[src/rtl/act_packer_pkg.sv]
// act_packer_pkg: shared fixed-point defaults for the activation datapath.
package act_packer_pkg;
  localparam int def_width = 16;
  localparam int int_bits = 5;
  localparam int frac_bits = 10;
endpackage

[src/rtl/act_packer.sv]
// act_packer: widens z/fi-lane activation/sigmoid-prime beats into z-lane packages.
module act_packer
  import act_packer_pkg::*;
#(
  parameter int fi = 4,
  parameter int z = 8,
  parameter int width = def_width
) (
  input  logic                    clk,
  input  logic                    reset,
  input  logic                    clear,
  input  logic                    in_valid,
  output logic                    in_ready,
  input  logic [width*z/fi-1:0]   sigmoid_package,
  input  logic [width*z/fi-1:0]   sp_package,
  output logic                    out_valid,
  input  logic                    out_ready,
  output logic [width*z-1:0]      a_package,
  output logic [width*z-1:0]      sp_out_package
);
  localparam int bw = width*z/fi;
  localparam int cw = $clog2(fi);
  logic [cw-1:0] cnt;
  logic [bw*(fi-1)-1:0] fill_a, fill_s;
  logic last, accept;
  assign last = cnt == cw'(fi-1);
  assign in_ready = !(last && out_valid && !out_ready);
  assign accept = in_valid && in_ready && !clear;
  // only beats 0..fi-2 are buffered; the final beat goes straight to the output register
  for (genvar k = 0; k < fi-1; k++) begin : g_slot
    logic [bw-1:0] a_q, s_q;
    always_ff @(posedge clk or posedge reset)
      if (reset) begin
        a_q <= '0;
        s_q <= '0;
      end else if (accept && cnt == cw'(k)) begin
        a_q <= sigmoid_package;
        s_q <= sp_package;
      end
    assign fill_a[k*bw +: bw] = a_q;
    assign fill_s[k*bw +: bw] = s_q;
  end
  always_ff @(posedge clk or posedge reset)
    if (reset) begin
      cnt <= '0;
      out_valid <= 1'b0;
      a_package <= '0;
      sp_out_package <= '0;
    end else begin
      if (clear) cnt <= '0;
      else if (accept) cnt <= last ? '0 : cnt + cw'(1);
      if (accept && last) begin
        a_package <= {sigmoid_package, fill_a};
        sp_out_package <= {sp_package, fill_s};
        out_valid <= 1'b1;
      end else if (out_ready) out_valid <= 1'b0;
    end
endmodule

[config.mk]
export PLATFORM = asap7
export DESIGN_NAME = act_packer
export DESIGN_NICKNAME = d
export VERILOG_FILES = /design/src/rtl/act_packer_pkg.sv /design/src/rtl/act_packer.sv
export SDC_FILE = /design/constraint.sdc
export NUM_CORES = 1
export LEC_CHECK = 0
export BUFFER_PORTS_ARGS = -buffer_cell BUFx4_ASAP7_75t_R
export CORE_UTILIZATION = 60
export CORNER = BC
export DETAILED_ROUTE_END_ITERATION = 10
export PLACE_DENSITY = 0.91
export SLEW_MARGIN = 20
export SYNTH_ARGS = -nofsm -noshare
export SYNTH_HDL_FRONTEND = slang
export SYNTH_SLANG_ARGS = --single-unit
[constraint.sdc]
# times in ps, capacitances in fF
create_clock -name clk -period 1770 [get_ports clk]
set_input_delay 0 -clock clk [delete_from_list [all_inputs] [get_ports clk]]
set_output_delay 0 -clock clk [all_outputs]
set_load 2 [all_outputs]
==> flow_metrics.env <==
export IMPL_status="finished clean"
export IMPL_leakagePower_uw=0.1813
export IMPL_wl_m4_um=1110
export IMPL_vias=20620
export IMPL_crit_type="reg2reg"
export IMPL_ys_seq_area_frac=0.6110
export IMPL_vias_per_cell=6.849
export IMPL_critPathTopFamily="buffers and inverters"
export IMPL_rsz0062_at_grt="false"
export IMPL_period_share=0.2194
export IMPL_syn_avg_cell_area_um2=0.1625
export IMPL_syn_area_um2=279.8
export IMPL_area_delta_synth_final_pct=31.73
export IMPL_final_area_um2=368.6
export IMPL_maxSlewViolCount=0
export IMPL_ctsResizeCount=0
export IMPL_drive_above_1_share=0.4557
export IMPL_io_pins=327
export IMPL_hold_viol=0
export IMPL_setup_violations=0
export IMPL_gr_total_overflow=0
export IMPL_tns_ps=0
export IMPL_worstPathMaxFanout=127
export IMPL_cts_buffers_inserted=22
export IMPL_synth_comb_area_leader="compound AO/OA/AOI/OAI gates"
export IMPL_m2_usage=0.3178
export IMPL_fp_row_count=79
export IMPL_synthAdderAreaFrac=0
export IMPL_wl_m2_um=1919
export IMPL_power_share_sequential=0.434
export IMPL_clockPowerShare=0.215
export IMPL_start_util=0.6089
export IMPL_firstDrtPassIters=4
export IMPL_synth_distinct_cells=19
export IMPL_hp_class="in2reg"
export IMPL_first_global_vias=19160
export IMPL_swShare=0.2984
export IMPL_worst_slew_pin_slew_ps=238.6
export IMPL_grt_usage=0.1476
export IMPL_yosys_area_share_simple=0.1442
export IMPL_cts_reportedPaths_clkPinSlew_ps=16
export IMPL_drt_antenna_violating_nets=0
export IMPL_synth_seq_cells=451
export IMPL_synthCells=1722
export IMPL_dp_slack_ps=1423
export IMPL_end_kind="register"
export IMPL_hold_ws_ps=0.5666
export IMPL_grt_max_degree=134
export IMPL_crit_chain="INVx1, AND5x2, BUFx3, BUFx6f, OA21x2"
export IMPL_cts_sinks=451
export IMPL_synth_top_area_cell="DFFASRHQNx1"
export IMPL_total_power_uw=1301
export IMPL_critPathSlowestCell="AND5x2"
export IMPL_clock_latency_ps=72
export IMPL_port_buffers=326
export IMPL_synth_top_area_share=0.6110
export IMPL_combPwrFrac=0.351
export IMPL_post_drt_wl_per_cell_um=2.328
export IMPL_use_m4=0.04624
export IMPL_dp_hpwl_um=3720
export IMPL_maxCapViolCount=0
export IMPL_intPower_uw=912.3
export IMPL_cts_tree="done"
export IMPL_ys_warn_count=1
export IMPL_placed_area_um2=328.2
export IMPL_start_kind="register"
export IMPL_core_um2=459.6
export IMPL_max_stage_delay_ps=70
export IMPL_fin_ws_ps=1382
export IMPL_die_area_um2=556.7
export IMPL_ir_worst_vdd_mv=2.815
export IMPL_cts_setup_buffers=0
export IMPL_layout_min_cycle_time_ps=388.3
export IMPL_m3_usage=0.3244
export IMPL_clock_tree_htree_level_count=1
export IMPL_grt_pass1_wl_um=10690
export IMPL_cts_buffer_depth=3
export IMPL_die_h_um=23.60
export IMPL_synth_area_leaders="DFFASRHQNx1, OA21x2, NAND2x1"
export IMPL_clockRootBuffer="BUFx8"
export IMPL_die_x_um=23.60
export IMPL_gp_congestion=0.5622
export IMPL_cp_buffers_inverters=3
export IMPL_cellPowerDensity_nw_per_um2=3529
export IMPL_timing_fmax_mhz=2575
export IMPL_first_iter_violations=681
export IMPL_cp_required_ps=1824
export IMPL_wl_m3_um=3687
export IMPL_synth_xor_area_share=0
export IMPL_fin_nets=2906
export IMPL_synth_compound_area_share=0.1650
export IMPL_diodes=0
export IMPL_fillers=1518
export IMPL_skew_ps=8.296
export IMPL_top_usage_layer="M3"
export IMPL_drc=0
export IMPL_arrival_ps=442
export IMPL_wl_um=7011
export IMPL_p_sw_uw=388.2
export IMPL_maxSlewHeadroom=0.2543
[registers in the layout (all words and copies together), names as in the netlist]
name and flops:
g_slot.a_q 96, out_valid 1, sp_out_package 128, g_slot.s_q 96
cnt 2, a_package 128
[final timing paths]
kind | start | end | slack, ps | cells after the start
setup reg to reg | cnt[0] | sp_out_package[39] | 1382 | 5
hold reg to reg | g_slot[2].s_q[7] | sp_out_package[71] | 44 | 2
hold / removal | sp_package[3] | g_slot[1].s_q[3] | 0.6 | 6
min in group asynchronous | reset | g_slot[2].s_q[28] | 11 | 7
setup / recovery | cnt[0] | sp_out_package[39] | 1382 | 5
max in group asynchronous | reset | g_slot[1].s_q[7] | 1619 | 9
[area by class of cell]
type	count	area, um^2	area share
Sequential cell	451	171.0	0.4638
Tap cell	158	4.607	0.01250
Multi-Input combinational cell	909	86.56	0.2348
Tie cell	451	19.73	0.05352
Clock inverter	3	0.2333	0.0006329
Clock buffer	37	9.375	0.02543
Inverter	262	11.50	0.03121
Timing Repair Buffer	740	65.64	0.1781
[stage by stage]
step                      utilization  cells
after floorplan                     -   2172
after global placement         0.7142   2569
after detailed placement       0.7142   2569
after CTS                      0.7974   3002
after global routing           0.8021   3011
final                          0.8021   3011
[placed cells by master (no fill, tap or decap)]
master / instances
BUFx4: 326
OR2x2: 65
INVx3: 3
NOR2x1: 1
AOI211x1: 2
INVx1: 260
BUFx16f: 26
DFFASRHQNx1: 451
BUFx12: 5
BUFx6f: 9
NAND2x1: 385
AND5x2: 1
BUFx8: 9
BUFx3: 3
INVx2: 1
OR3x1: 1
BUFx2: 399
OR4x2: 3
TIEHIx1: 451
INVx4: 1
AND3x1: 1
OR5x1: 1
OA21x2: 449
[per-layer routing]
layer | part of all wire | up-vias
M7 | 0 | -
M6 | 0 | 0
M5 | 0.042 | 0
M4 | 0.16 | 257
M3 | 0.53 | 2077
M2 | 0.27 | 11220
M1 | - | 7064
[synthesized netlist by cell type]
master	number
AND3x1	1
AND5x2	1
AOI211x1	2
BUFx12f	9
BUFx2	30
BUFx3	41
BUFx4f	3
BUFx6f	16
DFFASRHQNx1	451
INVx1	261
INVx2	1
NAND2x1	385
NOR2x1	1
OA21x2	449
OR2x2	65
OR3x1	1
OR4x1	3
OR5x1	1
TIEHIx1	1
[worst reg2reg max path, stage delays in order (launching register included)]
cell and delay [ps]:
DFFASRHQNx1 58, INVx1 26, AND5x2 70, BUFx3 62, BUFx6f 53, OA21x2 101
[power by group through the flow]
stage	Combinational (uW)	Sequential [uW]	Clock, uW
after floorplan	257	578	0
final	457	565	279
after global placement	409	567	0
after global routing	473	569	288
after CTS	446	562	277
after detailed placement	413	569	0
[cells by family after synthesis]
group | count (synthesis)
flops | 451
simple gates | 458
buf+inv | 361
compound gates | 451
other cells | 1
[repair_timing]
| item | 4_1_cts | 5_1_grt |
|---|---|---|
| hold endpoints to repair | 305 | 5 |
| endpoints found under the setup margin | 0 | 0 |
| hold buffers | 393 | 3 |
No activity file was read; power rests on OpenSTA's default activity.
